File: src/rtl/wb_uart_tx.sv
// Wishbone pipelined slave 8N1 UART transmitter with a small TX FIFO and programmable baud divisor.
// Define WB_UART_TX_PARITY_EN to add a CTRL-selectable even/odd parity bit between data and stop.
module wb_uart_tx #(
  parameter int unsigned DEPTH     = 4,
  parameter logic [15:0] DIV_RESET = 16'd433
) (
  input  logic        clk,
  input  logic        rst_n,
  input  logic        wb_cyc,
  input  logic        wb_stb,
  input  logic        wb_we,
  input  logic [15:0] wb_adr,
  input  logic [15:0] wb_wdata,
  output logic        wb_ack,
  output logic        wb_stall,
  output logic [15:0] wb_rdata,
  output logic        txd
);

  localparam int unsigned AW = (DEPTH > 1) ? $clog2(DEPTH) : 1;
  localparam int unsigned LW = AW + 1;
`ifdef WB_UART_TX_PARITY_EN
  localparam int unsigned CW = 3;
`else
  localparam int unsigned CW = 1;
`endif

  typedef enum logic [2:0] {
    S_IDLE,
    S_START,
    S_DATA,
`ifdef WB_UART_TX_PARITY_EN
    S_PARITY,
`endif
    S_STOP
  } state_t;

  state_t          state, state_nx;
  logic [7:0]      mem [DEPTH];
  logic [AW-1:0]   wr_ptr, rd_ptr;
  logic [LW-1:0]   level;
  logic [15:0]     div;
  logic [CW-1:0]   ctrl;
  logic [15:0]     cnt;
  logic [2:0]      bit_idx;
  logic [7:0]      shreg;
  logic            full, empty, accept, push, pop, tick, busy;
  logic [15:0]     rd_val;
  logic            unused_adr;
`ifdef WB_UART_TX_PARITY_EN
  logic            par_en, par_bit;
`endif

  assign unused_adr = ^wb_adr[15:2];

  // Full uses the pre-pop level, so a DATA write to a full FIFO stalls even while a pop is underway.
  assign full     = (level == LW'(DEPTH));
  assign empty    = (level == '0);
  assign wb_stall = wb_cyc & wb_stb & wb_we & (wb_adr[1:0] == 2'd0) & full;
  assign accept   = wb_cyc & wb_stb & ~wb_stall;
  assign push     = accept & wb_we & (wb_adr[1:0] == 2'd0);
  assign pop      = (state == S_IDLE) & ctrl[0] & ~empty;
  assign tick     = (cnt == '0);

  always_comb begin
    rd_val = '0;
    case (wb_adr[1:0])
      2'd1:    rd_val = {7'b0, 5'(level), 1'b0, empty, full, busy};
      2'd2:    rd_val = div;
      2'd3:    rd_val = 16'(ctrl);
      default: rd_val = '0;
    endcase
  end

  always_ff @(posedge clk or negedge rst_n) begin
    if (!rst_n) begin
      wb_ack   <= 1'b0;
      wb_rdata <= '0;
      div      <= DIV_RESET;
      ctrl     <= '0;
    end else begin
      wb_ack   <= accept;
      wb_rdata <= (accept & ~wb_we) ? rd_val : '0;
      if (accept & wb_we) begin
        if (wb_adr[1:0] == 2'd2) div  <= wb_wdata;
        if (wb_adr[1:0] == 2'd3) ctrl <= wb_wdata[CW-1:0];
      end
    end
  end

  always_ff @(posedge clk) begin
    if (push) mem[wr_ptr] <= wb_wdata[7:0];
  end

  always_ff @(posedge clk or negedge rst_n) begin
    if (!rst_n) begin
      wr_ptr <= '0;
      rd_ptr <= '0;
      level  <= '0;
    end else begin
      if (push) wr_ptr <= wr_ptr + 1'b1;
      if (pop)  rd_ptr <= rd_ptr + 1'b1;
      case ({push, pop})
        2'b10:   level <= level + 1'b1;
        2'b01:   level <= level - 1'b1;
        default: level <= level;
      endcase
    end
  end

  always_ff @(posedge clk or negedge rst_n) begin
    if (!rst_n) state <= S_IDLE;
    else        state <= state_nx;
  end

  always_comb begin
    state_nx = state;
    case (state)
      S_IDLE:  if (pop) state_nx = S_START;
      S_START: if (tick) state_nx = S_DATA;
      S_DATA:
        if (tick && bit_idx == 3'd7) begin
`ifdef WB_UART_TX_PARITY_EN
          state_nx = par_en ? S_PARITY : S_STOP;
`else
          state_nx = S_STOP;
`endif
        end
`ifdef WB_UART_TX_PARITY_EN
      S_PARITY: if (tick) state_nx = S_STOP;
`endif
      S_STOP:  if (tick) state_nx = S_IDLE;
      default: state_nx = S_IDLE;
    endcase
  end

  always_comb begin
    txd  = 1'b1;
    busy = (state != S_IDLE);
    case (state)
      S_START:  txd = 1'b0;
      S_DATA:   txd = shreg[0];
`ifdef WB_UART_TX_PARITY_EN
      S_PARITY: txd = par_bit;
`endif
      default:  txd = 1'b1;
    endcase
  end

  // Counter reloads from the live DIV at each bit boundary, so DIV writes take effect on the next bit.
  always_ff @(posedge clk or negedge rst_n) begin
    if (!rst_n) begin
      cnt     <= '0;
      bit_idx <= '0;
      shreg   <= '0;
`ifdef WB_UART_TX_PARITY_EN
      par_en  <= 1'b0;
      par_bit <= 1'b0;
`endif
    end else if (pop) begin
      cnt     <= div;
      bit_idx <= '0;
      shreg   <= mem[rd_ptr];
`ifdef WB_UART_TX_PARITY_EN
      par_en  <= ctrl[1];
      par_bit <= (^mem[rd_ptr]) ^ ctrl[2];
`endif
    end else if (state != S_IDLE) begin
      if (tick) begin
        cnt <= div;
        if (state == S_DATA) begin
          shreg   <= {1'b0, shreg[7:1]};
          bit_idx <= bit_idx + 3'd1;
        end
      end else begin
        cnt <= cnt - 16'd1;
      end
    end
  end

endmodule

File: config.mk
export PLATFORM = ihp-sg13g2
export DESIGN_NAME = wb_uart_tx
export DESIGN_NICKNAME = d
export VERILOG_FILES = /design/src/rtl/wb_uart_tx.sv
export SDC_FILE = /design/constraint.sdc
export NUM_CORES = 1
export LEC_CHECK = 0
export BUFFER_PORTS_ARGS = -buffer_cell sg13g2_buf_2
export CAP_MARGIN = 10
export CORE_ASPECT_RATIO = 0.5
export CORE_UTILIZATION = 35
export CTS_BUF_LIST = sg13g2_buf_8
export CTS_CLUSTER_SIZE = 4
export DETAILED_ROUTE_END_ITERATION = 8
export PLACE_DENSITY = 0.56
export REMOVE_ABC_BUFFERS = 1
export SETUP_SLACK_MARGIN = 0.1
export SYNTH_ARGS = -nofsm -noshare
export SYNTH_HDL_FRONTEND = slang
export SYNTH_SLANG_ARGS = --single-unit
File: constraint.sdc
create_clock -name clk -period 1.7 [get_ports clk]
set_input_delay 0.255 -clock clk [delete_from_list [all_inputs] [get_ports clk]]
set_output_delay 0.255 -clock clk [all_outputs]
set_load 0.005 [all_outputs]
* Word level (Yosys, flattened, before mapping)
Memories as Yosys holds them, arrays and structs flattened.
Index checks and enable logic that the tools add are counted.
** Word-level totals
- Memories :: 1
- Flip-flop bits (word level) :: 71
- Bits in writable memories :: 32
- Input port bits :: 37
- Word-level logic and storage cells :: 81
- Bits in read-only memories :: 0
- Latch bits :: 0
** Operators by class
- Reductions and logical operators :: 14
- Bitwise gates (word level) :: 13
- Divide/modulo/power cells :: 0
- $lt $le $gt $ge :: 0
- Equality and inequality tests :: 14
- Multiplexer cells :: 22
- Add/sub/neg operators :: 6
- Multiply operators :: 0
- Shifts and indexed selects :: 0
** Memories
- mem :: depth 4, bits a word 8, read ports 1, clocked after memory_dff 0, write ports 1, RTL line 39 : logic [7:0] mem [DEPTH];
** Operator list (count)
- two-way mux 16 bit :: 4
- one-hot mux 16 bit (3 select lines) :: 1
- two-way mux 8 bit :: 4
- two-way mux 3 bit :: 8
- logical NOT 16 bit :: 1
- subtractor 16 x 1 -> 16 bit, second input constant :: 1
- one-hot mux 3 bit (4 select lines) :: 1
- bitwise AND 1 bit :: 10
- != test 2 bit, second input constant :: 4
- nonzero test 2 bit :: 4
- adder 3 x 1 -> 3 bit, second input constant :: 2
- == test 2 bit, second input constant :: 3
- == test 3 x 2 -> 1 bit, second input constant :: 2
- == test 3 bit, second input constant :: 2
- logical NOT 3 bit :: 2
- one-hot mux 3 bit (2 select lines) :: 1
- adder 2 x 1 -> 2 bit, second input constant :: 2
- == test 2 x 1 -> 1 bit, second input constant :: 2
- AND reduction 2 bit :: 2
- AND reduction 4 bit :: 1
- == test 3 x 1 -> 1 bit, second input constant :: 1
- NOT 1 bit :: 3
- AND reduction 3 bit :: 1
- nonzero test 3 bit :: 1
- other kinds (5) :: 6

* Logic depth before layout (Yosys ltp)
Gate-level depths: netlist of the first run.
- Depth after elaboration :: 10
- Depth in mapped cells :: 9
- Mapped depth without buffers :: 5

* Worst setup path after synthesis of the first run
OpenSTA, ideal clock, no wires.
- Path type :: register to register
- Start :: register cnt[0]
- End :: register shreg[0]
- Setup slack :: 0.397 ns
- Stages on the path, launching flop included :: 9
- Arrival time :: 1.165 ns
- Clock period less this slack :: 1.303 ns
- Setup time :: 0.138 ns
- Buffers on the path :: 3
- Required time :: 1.562 ns
- Cell sequence :: dfrbpq_1 buf_8 or4_1 buf_4 nor3_2 and3_1 buf_8 nor2_2 a221oi_1
** Between the ends
- Word-level cells in the longest chain between the ends :: 3
** RTL lines
- start, declared :: RTL line 44 : logic [15:0] cnt;
- start signal, assigned :: RTL line 161 : cnt <= div;
- start signal, assigned :: RTL line 170 : cnt <= div;
- start signal, assigned :: RTL line 176 : cnt <= cnt - 16'd1;
- logical NOT 16 bit :: RTL line 63 : assign tick = (cnt == '0);
- nonzero test 2 bit (no line)
- AND reduction 3 bit (no line)
- end signal, assigned :: RTL line 163 : shreg <= mem[rd_ptr];
- end signal, assigned :: RTL line 172 : shreg <= {1'b0, shreg[7:1]};
- end, declared :: RTL line 46 : logic [7:0] shreg;
No other way between the ends.
A chain may end at the register's enable or synchronous reset.

* Final worst setup path of the first run
- Start :: register cnt[0]
- End :: register cnt[14]
** Between the ends
- Word-level cells in the longest chain between the ends :: 4
** RTL lines
- subtractor 16 x 1 -> 16 bit or logical NOT 16 bit (tied branches) :: RTL line 176, 63
- two-way mux 16 bit (*) :: RTL line 169 : if (tick) begin
- two-way mux 16 bit (*) :: RTL line 168 : end else if (state != S_IDLE) begin
- two-way mux 16 bit (*) :: RTL line 160 : end else if (pop) begin
Mark *: on every way between the ends. The rest lies on a longest branch, timed or not. The select of a mux whose other input is x is not followed.

==> results of run 1 <==
[cell families (layout without fill, tap and decap cells)]
group,Yosys count,in the layout,synth area share
compound gates,63,63,0.0767
xor+xnor,10,10,0.0167
simple gates,143,143,0.153
flops,102,102,0.574
buf+inv,55,141,0.0525
other cells,1,32,0.000834
mux,52,52,0.127
[worst reg2reg max path: stages, from the launching register on]
cell	delay, ps
dfrbpq_1	230
or4_1	250
buf_1	140
or4_1	280
nor3_1	190
o21ai_1	100
a221oi_1	120
[state kept, by name, indices dropped and copies added (netlist names), 2 cells and up]
register  cells
wb_rdata     16
bit_idx       3
shreg         8
cnt          16
rd_ptr        2
state         2
div          16
mem          32
wr_ptr        2
level         3
[final cells by class]
type	count	share of cell area
clock buffer	17	0.0409
timing repair buffer	93	0.0786
multi-input combinational	268	0.331
inverter	21	0.0116
tie	32	0.0237
clock inverter	10	0.00555
sequential	102	0.509
[worst max path at each step]
stage	endpoint
finish	cnt[14]$_DFFE_PN0P_
detailed placement	shreg[3]$_DFFE_PN0P_
floorplan	mem[0][0]$_DFFE_PP_
global placement	wb_rdata[7]$_DFF_PN0_
global route	cnt[14]$_DFFE_PN0P_
CTS	shreg[3]$_DFFE_PN0P_
[routing by layer]
metal   routed length (um)  GRT usage  part of all wire
Metal5                   0          0                 0
Metal4                 179          0             0.012
Metal2                7680      0.126              0.53
Metal3                6660     0.0904              0.46
[power breakdown]
group / total [uW] / internal [uW] / switching, uW
Clock: 1350 / 747 / 602
Sequential: 4610 / 4240 / 374
Combinational: 1320 / 749 / 574
[through the flow]
step                      cells  worst slack (ps)  hold WS (ps)
final                       543               238           162
after global routing        543               115           136
after CTS                   543               246           147
after detailed placement    516               256           278
after global placement      516               250           279
after floorplan             423               206           237
[Yosys cell counts]
| library cell | n | area share |
|---|---|---|
| nand3b_1 | 4 | 0.0058 |
| nor2_2 | 1 | 0.0013 |
| mux4_1 | 8 | 0.035 |
| nor3_2 | 1 | 0.0019 |
| a21o_1 | 3 | 0.0044 |
| buf_8 | 3 | 0.0081 |
| nor4_2 | 1 | 0.0025 |
| o21ai_1 | 24 | 0.025 |
| xnor2_1 | 8 | 0.013 |
| tiehi | 1 | 0.00083 |
| and2_1 | 12 | 0.013 |
| inv_1 | 21 | 0.013 |
| nand2_2 | 1 | 0.0013 |
| nor3_1 | 14 | 0.015 |
| nor2_1 | 35 | 0.029 |
| a22oi_1 | 8 | 0.010 |
| and4_1 | 2 | 0.0033 |
| xor2_1 | 2 | 0.0033 |
| or2_1 | 4 | 0.0042 |
| or4_1 | 3 | 0.0050 |
| mux2_1 | 44 | 0.092 |
| and3_1 | 6 | 0.0088 |
| a221oi_1 | 11 | 0.018 |
| nand3_1 | 20 | 0.021 |
| a21oi_1 | 15 | 0.016 |
| nand2_1 | 14 | 0.012 |
| a21o_2 | 1 | 0.0017 |
| buf_1 | 17 | 0.014 |
| buf_4 | 4 | 0.0067 |
| or3_1 | 4 | 0.0058 |
| nor2b_1 | 10 | 0.010 |
| a21oi_2 | 1 | 0.0017 |
| nand4_1 | 2 | 0.0025 |
| buf_2 | 10 | 0.010 |
| dfrbpq_1 | 102 | 0.57 |
| nor4_1 | 9 | 0.011 |
==> flow_summary.ini, run 1 <==
[status]
status = complete, but fails checks
violations = fanout limit

[detailed_routing]
wire_per_inst_um = 26.7
routed_via_density = 6.03
num_vias = 3275
routed_wl_um = 14500
drtAntennaViolNets = 0
drc = 0
drt_iter0_drc = 149
drt_pass1_iterations = 5

[worst_setup_path]
rrSetupSlack_ps = 240
path_buf_inv = 1
max_stage_delay_ps = 280
rr_endpoint = cnt[14]$_DFFE_PN0P_
worst_r2r_path_depth = 6
path_depth = 6
slowest_stage = or4_1
crit_path_max_fanout = 7
cp.required_ps = 1790
end_kind = register
critPathTopFamily = simple AND/OR/NAND/NOR gates
r2r-start = cnt[0]$_DFFE_PN0P_
crit_chain = or4_1 -> buf_1 -> or4_1 -> nor3_1 -> o21ai_1 -> a221oi_1
path_common_cell = or4_1
cp-start-kind = register
path_class = reg -> reg
cp.arrival_ps = 1550
startpoint = cnt[0]$_DFFE_PN0P_

[power]
p_leak_uw = 0.958
peakVddDrop_v = 0.00759
finalPower_uw = 7290
powerDensity_nw_per_um2 = 742

[grt]
track_usage = 0.0533
grt_max_degree = 17
grt_pass1_vias = 3585
antenna_found_initial = 0
grt_pass1_wl_um = 23500
grt_overflow = 0

[clocking]
ctsRootBufferMaster = buf_8
tritoncts = done
cts_buffers = 17
h-tree-depth = 4
cts_resized = 0
cts_hold_buf = 0
clock_sinks = 102
cts_buffer_depth = 2
clk_transition_reported_paths_ps = 30
insertion_delay_ps = 230
cts_setup_buffers = 0

[finish]
final_cell_mix = 102 x dfrbpq_1, 49 x buf_2, 44 x mux2_1
area_growth_pct = 12.7
multi_input_area_um2 = 3250
finalInstanceArea_um2 = 9820
fin_util = 0.402
fillers = 1498
layout_commonest_cell = dfrbpq_1
nets = 572
drive_gt1_frac = 0.134
ff_latch_area_um2 = 5000
n_antenna_cell = 0

[min_path]
hold_path_class = in -> reg
min_to = div[8]$_DFFE_PN1P_
worstHoldPathCells = 2
holdCritStartpoint = wb_wdata[8]

[sta]
fin_skew_ps = 7.81
slew_viol_final = 0
setup_viol = 0
worst_pin_slew_ps = 417
period_share = 0.860
relSlewSlack = 0.834
rsz0062_at_grt = false
drv_fanout = 1
fin_crit_ps = 1460
fmax_mhz = 684
final_hold_viol_count = 0
setup_tns_ps = 0

[logic_synthesis]
netlist_instances = 426
synth_area_per_cell_um2 = 20.4
syn_area_um2 = 8710
ys_types = 36
synth-seq-cells = 102
ys_warn_count = 1
synth-seq-area-share = 0.574

[die]
fp.dieW_um = 258
rows = 29
n_tap_cell = 0
die_area_um2 = 37800
start_util = 0.357
die_h_um = 147
coreArea_um2 = 24400
io_pins = 56

[place]
io_buffer_count = 41
placed_cell_area_um2 = 9360
place_congestion = 0.445
hpwl_um = 10800

[job]
maxCapViolations = 0
Note: power is estimated with default switching activity, not from simulation.
==> inputs of run 2 (changes only) <==
- PLACE_DENSITY: 0.56 -> 0.52
- clock period: 1.7 -> 1.8 ns (I/O delays scaled with it)
==> run 2 against run 1 <==
  * The run still ends with fanout limit unresolved
  * Largest power group unchanged
  * Utilization decreased by 0.26 points
  * Clock power down 5%
  * Maximum frequency down 2.5%
  * Total power fell by 5.6%
  * Final area down 0.65%
  * Routed wire length grew 1.2%
  * Flip-flop and latch count is the same
  * Count of clock-buffer cells in the layout unchanged
  * Cell count down 1.3%
  * Die area stayed put
  * Combinational power is 5% lower
==> flow_summary.ini, run 2 (same netlist as run 1, synthesis figures left out) <==
[status]
status = complete, but fails checks
violations = fanout limit

[clocking]
cts_hold_buf = 0
cts_setup_buffers = 0
insertion_delay_ps = 230
tritoncts = done
cts_resized = 0
ctsRootBufferMaster = buf_8
cts_buffers = 17
clock_sinks = 102
cts_buffer_depth = 2
clk_transition_reported_paths_ps = 30
h-tree-depth = 4

[power]
switchingPower_uw = 1470
pwr-share-clk = 0.186
peakVddDrop_v = 0.00531
p_int_uw = 5410
p_comb_frac = 0.184
powerDensity_nw_per_um2 = 705
pwr-share-seq = 0.630
swShare = 0.214
finalPower_uw = 6880
p_leak_uw = 0.964

[detailed_routing]
wire_per_inst_um = 27.4
drc = 0
routed_wl_um = 14700
routed_via_density = 6.18
drt_iter0_drc = 150
drtAntennaViolNets = 0
drt_pass1_iterations = 4
num_vias = 3310

[die]
start_util = 0.357
rows = 29
die_h_um = 147
die_area_um2 = 37800
n_tap_cell = 0
io_pins = 56
coreArea_um2 = 24400
fp.dieW_um = 258

[place]
place_congestion = 0.441
hpwl_um = 10800
io_buffer_count = 41
dp_slack_ps = 246

[finish]
fin_util = 0.399
layout_commonest_cell = dfrbpq_1
drive_gt1_frac = 0.129
final_cell_mix = 102 x dfrbpq_1, 46 x buf_2, 44 x mux2_1
nets = 565
largest_register = mem
n_antenna_cell = 0
largest_reg_flops = 32
area_growth_pct = 12.0

[grt]
track_usage = 0.0538
grt_pass1_wl_um = 23600
grt_overflow = 0
antenna_found_initial = 0
grt_pass1_vias = 3554
grt_max_degree = 17

[sta]
relSlewSlack = 0.862
fin_skew_ps = 4.67
setup_tns_ps = 0
setup_viol = 0
drv_fanout = 1
final_hold_viol_count = 0
period_share = 0.833
rsz0062_at_grt = false
fin_ws_ps = 301
worst_pin_slew_ps = 347
fmax_mhz = 667
slew_viol_final = 0
fin_crit_ps = 1500

[worst_setup_path]
end_kind = register
slowest_stage = or4_1
cp.required_ps = 1900
cp-start-kind = register
cp.arrival_ps = 1600
crit_chain = or4_1 -> nor3_2 -> buf_2 -> and3_1 -> buf_1 -> a221oi_1
max_stage_delay_ps = 290
path_class = reg -> reg
crit_path_max_fanout = 8

[min_path]
hold_path_class = in -> reg

[job]
maxCapViolations = 0
==> run 2: worst max-delay path, delay by kind of cell, from the launching register on <==
kind,cells,cell delay [ps]
buf+inv,2,350
compound gates,1,120
flops,1,240
simple gates,3,660
==> run 2: area by class of cell <==
class	instances	area (um^2)
fill	1488	14700
sequential	102	5000
multi-input combinational	268	3250
timing repair buffer	86	708
clock buffer	17	401
tie	32	232
inverter	21	114
clock inverter	10	54.4
==> run 2: routing by layer <==
metal / share of wire / routed length (um) / vias up / GRT usage
Metal5: 0 / 0 / - / 0
Metal4: 0.0041 / 60 / 0 / 0
Metal3: 0.45 / 6610 / 23 / 0.0866
Metal2: 0.55 / 8020 / 1523 / 0.133
Metal1: - / - / 1764 / -
==> run 2: power groups by stage <==
stage	Sequential, uW	Combinational, uW	Clock (uW)
after floorplan	4300	921	0
after global placement	4370	1240	0
after detailed placement	4370	1260	0
after CTS	4340	1270	1310
after global routing	4410	1400	1400
final	4330	1260	1280
==> run 2: per-stage QoR <==
| step | hold slack (ps) | cell area, um^2 | instances |
|---|---|---|---|
| finish | 173 | 9750 | 536 |
| global route | 156 | 9750 | 536 |
| CTS | 162 | 9750 | 536 |
| detailed placement | 282 | 9300 | 509 |
| global placement | 281 | 9300 | 509 |
| floorplan | 237 | 8590 | 423 |
==> run 2: path summary, 6_finish.rpt <==
path / slack, ps / start / endpoint / depth (start not counted)
max in group asynchronous: 1000 / rst_n / level[0]$_DFFE_PN0P_ / 3
hold reg to reg: 290 / div[8]$_DFFE_PN1P_ / wb_rdata[8]$_DFF_PN0_ / 1
min in group asynchronous: 460 / rst_n / div[1]$_DFFE_PN0P_ / 2
hold / removal: 170 / wb_wdata[8] / div[8]$_DFFE_PN1P_ / 2
setup reg to reg: 300 / cnt[4]$_DFFE_PN0P_ / shreg[6]$_DFFE_PN0P_ / 6
setup / recovery: 300 / cnt[4]$_DFFE_PN0P_ / shreg[6]$_DFFE_PN0P_ / 6
==> inputs of run 3 (changes only) <==
- clock period: 1.8 -> 1.47 ns (I/O delays scaled with it)
==> run 3 against run 2 <==
  * The run still ends with fanout limit unresolved
  * Total power is 24% higher
  * Combinational power is 31% higher
  * Final area is 2.9% higher
  * Utilization is 1.2 points higher
  * Flip-flop and latch count stayed put
  * First-iteration DRC count is 2.7% lower
  * Sequential power is 23% higher
  * Setup slack worse by 140 ps
  * Maximum frequency is 14% higher
  * Register-to-register slack worse by 140 ps
  * Largest cell class unchanged
==> flow_summary.ini, run 3 (same netlist as run 1, synthesis figures left out) <==
[status]
status = complete, but fails checks
violations = fanout limit

[grt]
track_usage = 0.0533
grt_max_degree = 17
grt_pass1_wl_um = 23500
grt_overflow = 0
antenna_found_initial = 0
grt_pass1_vias = 3584

[clocking]
cts_buffers = 17
clk_transition_reported_paths_ps = 30
ctsRootBufferMaster = buf_8
tritoncts = done
clock_sinks = 102
insertion_delay_ps = 230
h-tree-depth = 4
cts_buffer_depth = 2

[detailed_routing]
drtAntennaViolNets = 0
wire_per_inst_um = 26.6
drc = 0
routed_wl_um = 14800
routed_via_density = 5.97
num_vias = 3324
drt_iter0_drc = 146
drt_pass1_iterations = 4

[die]
rows = 29
n_tap_cell = 0
coreArea_um2 = 24400
die_area_um2 = 37800
die_h_um = 147
io_pins = 56
fp.dieW_um = 258
start_util = 0.357

[finish]
final_cell_mix = 98 x dfrbpq_1, 51 x buf_2, 48 x buf_1
finalInstanceArea_um2 = 10000
n_antenna_cell = 0
area_growth_pct = 15.3
drive_gt1_frac = 0.165
nets = 586
largest_reg_flops = 32
layout_commonest_cell = dfrbpq_1
largest_register = mem

[min_path]
holdCritStartpoint = wb_wdata[8]
min_to = div[8]$_DFFE_PN1P_
worstHoldPathCells = 2
hold_path_class = in -> reg

[power]
pwr-share-seq = 0.624
swShare = 0.213
switchingPower_uw = 1820
p_int_uw = 6710
p_leak_uw = 0.951
pwr-share-clk = 0.182
peakVddDrop_v = 0.00954
powerDensity_nw_per_um2 = 849
p_comb_frac = 0.194

[sta]
fmax_mhz = 764
slew_viol_final = 0
worst_pin_slew_ps = 374
period_share = 0.891
fin_crit_ps = 1310
setup_tns_ps = 0
fin_skew_ps = 3.40
drv_fanout = 1
rsz0062_at_grt = false
relSlewSlack = 0.851
final_hold_viol_count = 0
setup_viol = 0

[worst_setup_path]
critPathTopFamily = simple AND/OR/NAND/NOR gates
path_class = reg -> reg
rrSetupSlack_ps = 160
r2r-start = cnt[1]$_DFFE_PN0P_
cp-start-kind = register
crit_chain = or4_1 -> buf_1 -> or4_1 -> buf_2 -> o21ai_1 -> a21oi_1 -> nand3b_1
path_buf_inv = 2
slowest_stage = or4_1
cp.arrival_ps = 1410
rr_endpoint = cnt[13]$_DFFE_PN0P_
cp.required_ps = 1570
end_kind = register
worst_r2r_path_depth = 7
path_common_cell = or4_1
crit_path_max_fanout = 5
max_stage_delay_ps = 260

[place]
hpwl_um = 11100
io_buffer_count = 41
placed_cell_area_um2 = 9430
place_congestion = 0.441

[job]
maxCapViolations = 0
run 3: final cells by class:
class                   instances  area (um^2)
multi-input cells             268         3280
clock buffers                  17          401
clock inverters                10         54.4
flip-flops and latches        102         5000
repair buffers                107          954
fillers                      1480        14400
tie cells                      32          232
inverters                      21          114
run 3: worst reg2reg max path: cells and delay by family, from the launching register on:
| kind | cells | stage delay [ps] |
|---|---|---|
| AND/OR/NAND/NOR | 3 | 590 |
| buffers and inverters | 2 | 200 |
| AO/OA/AOI/OAI | 2 | 180 |
| flip-flops | 1 | 200 |
run 3: power groups by stage:
stage          combinational [uW]  clock [uW]  sequential, uW
3_3_place_gp                 1600           0            5350
2_1_floorplan                1130           0            5260
5_1_grt                      1850        1710            5410
4_1_cts                      1630        1600            5310
6_report                     1650        1550            5320
3_5_place_dp                 1620           0            5340
run 3: worst max path at each step:
stage,cells after the start,from,end
3_5_place_dp,6,wb_we,mem[3][1]$_DFFE_PP_
3_3_place_gp,6,wb_we,mem[3][3]$_DFFE_PP_
4_1_cts,6,cnt[4]$_DFFE_PN0P_,cnt[14]$_DFFE_PN0P_
6_report,7,cnt[1]$_DFFE_PN0P_,cnt[13]$_DFFE_PN0P_
5_1_grt,7,cnt[1]$_DFFE_PN0P_,cnt[13]$_DFFE_PN0P_
2_1_floorplan,4,wb_we,mem[0][0]$_DFFE_PP_
run 3: stage by stage:
stage,setup WS [ps],utilization,std cells,total power (uW),hold WS [ps]
3_5_place_dp,32.3,0.386,517,6970,280
4_1_cts,104,0.405,544,8540,115
6_report,160,0.411,557,8530,126
3_3_place_gp,37.2,0.386,517,6950,283
2_1_floorplan,10.7,-,423,6390,237
5_1_grt,84.1,0.411,557,8960,111
run 3: timing repair:
action	in CTS	in global routing
hold buffers	0	0
setup buffers	0	13
resized for setup	1	12
setup endpoints to repair	1	44
pin swaps	0	6
run 3: metal layers:
metal | wire length [um] | GRT usage | part of all wire
Metal5 | 0 | 0 | 0
Metal4 | 39 | 0 | 0.0026
Metal3 | 6710 | 0.0905 | 0.45
Metal2 | 8090 | 0.126 | 0.55
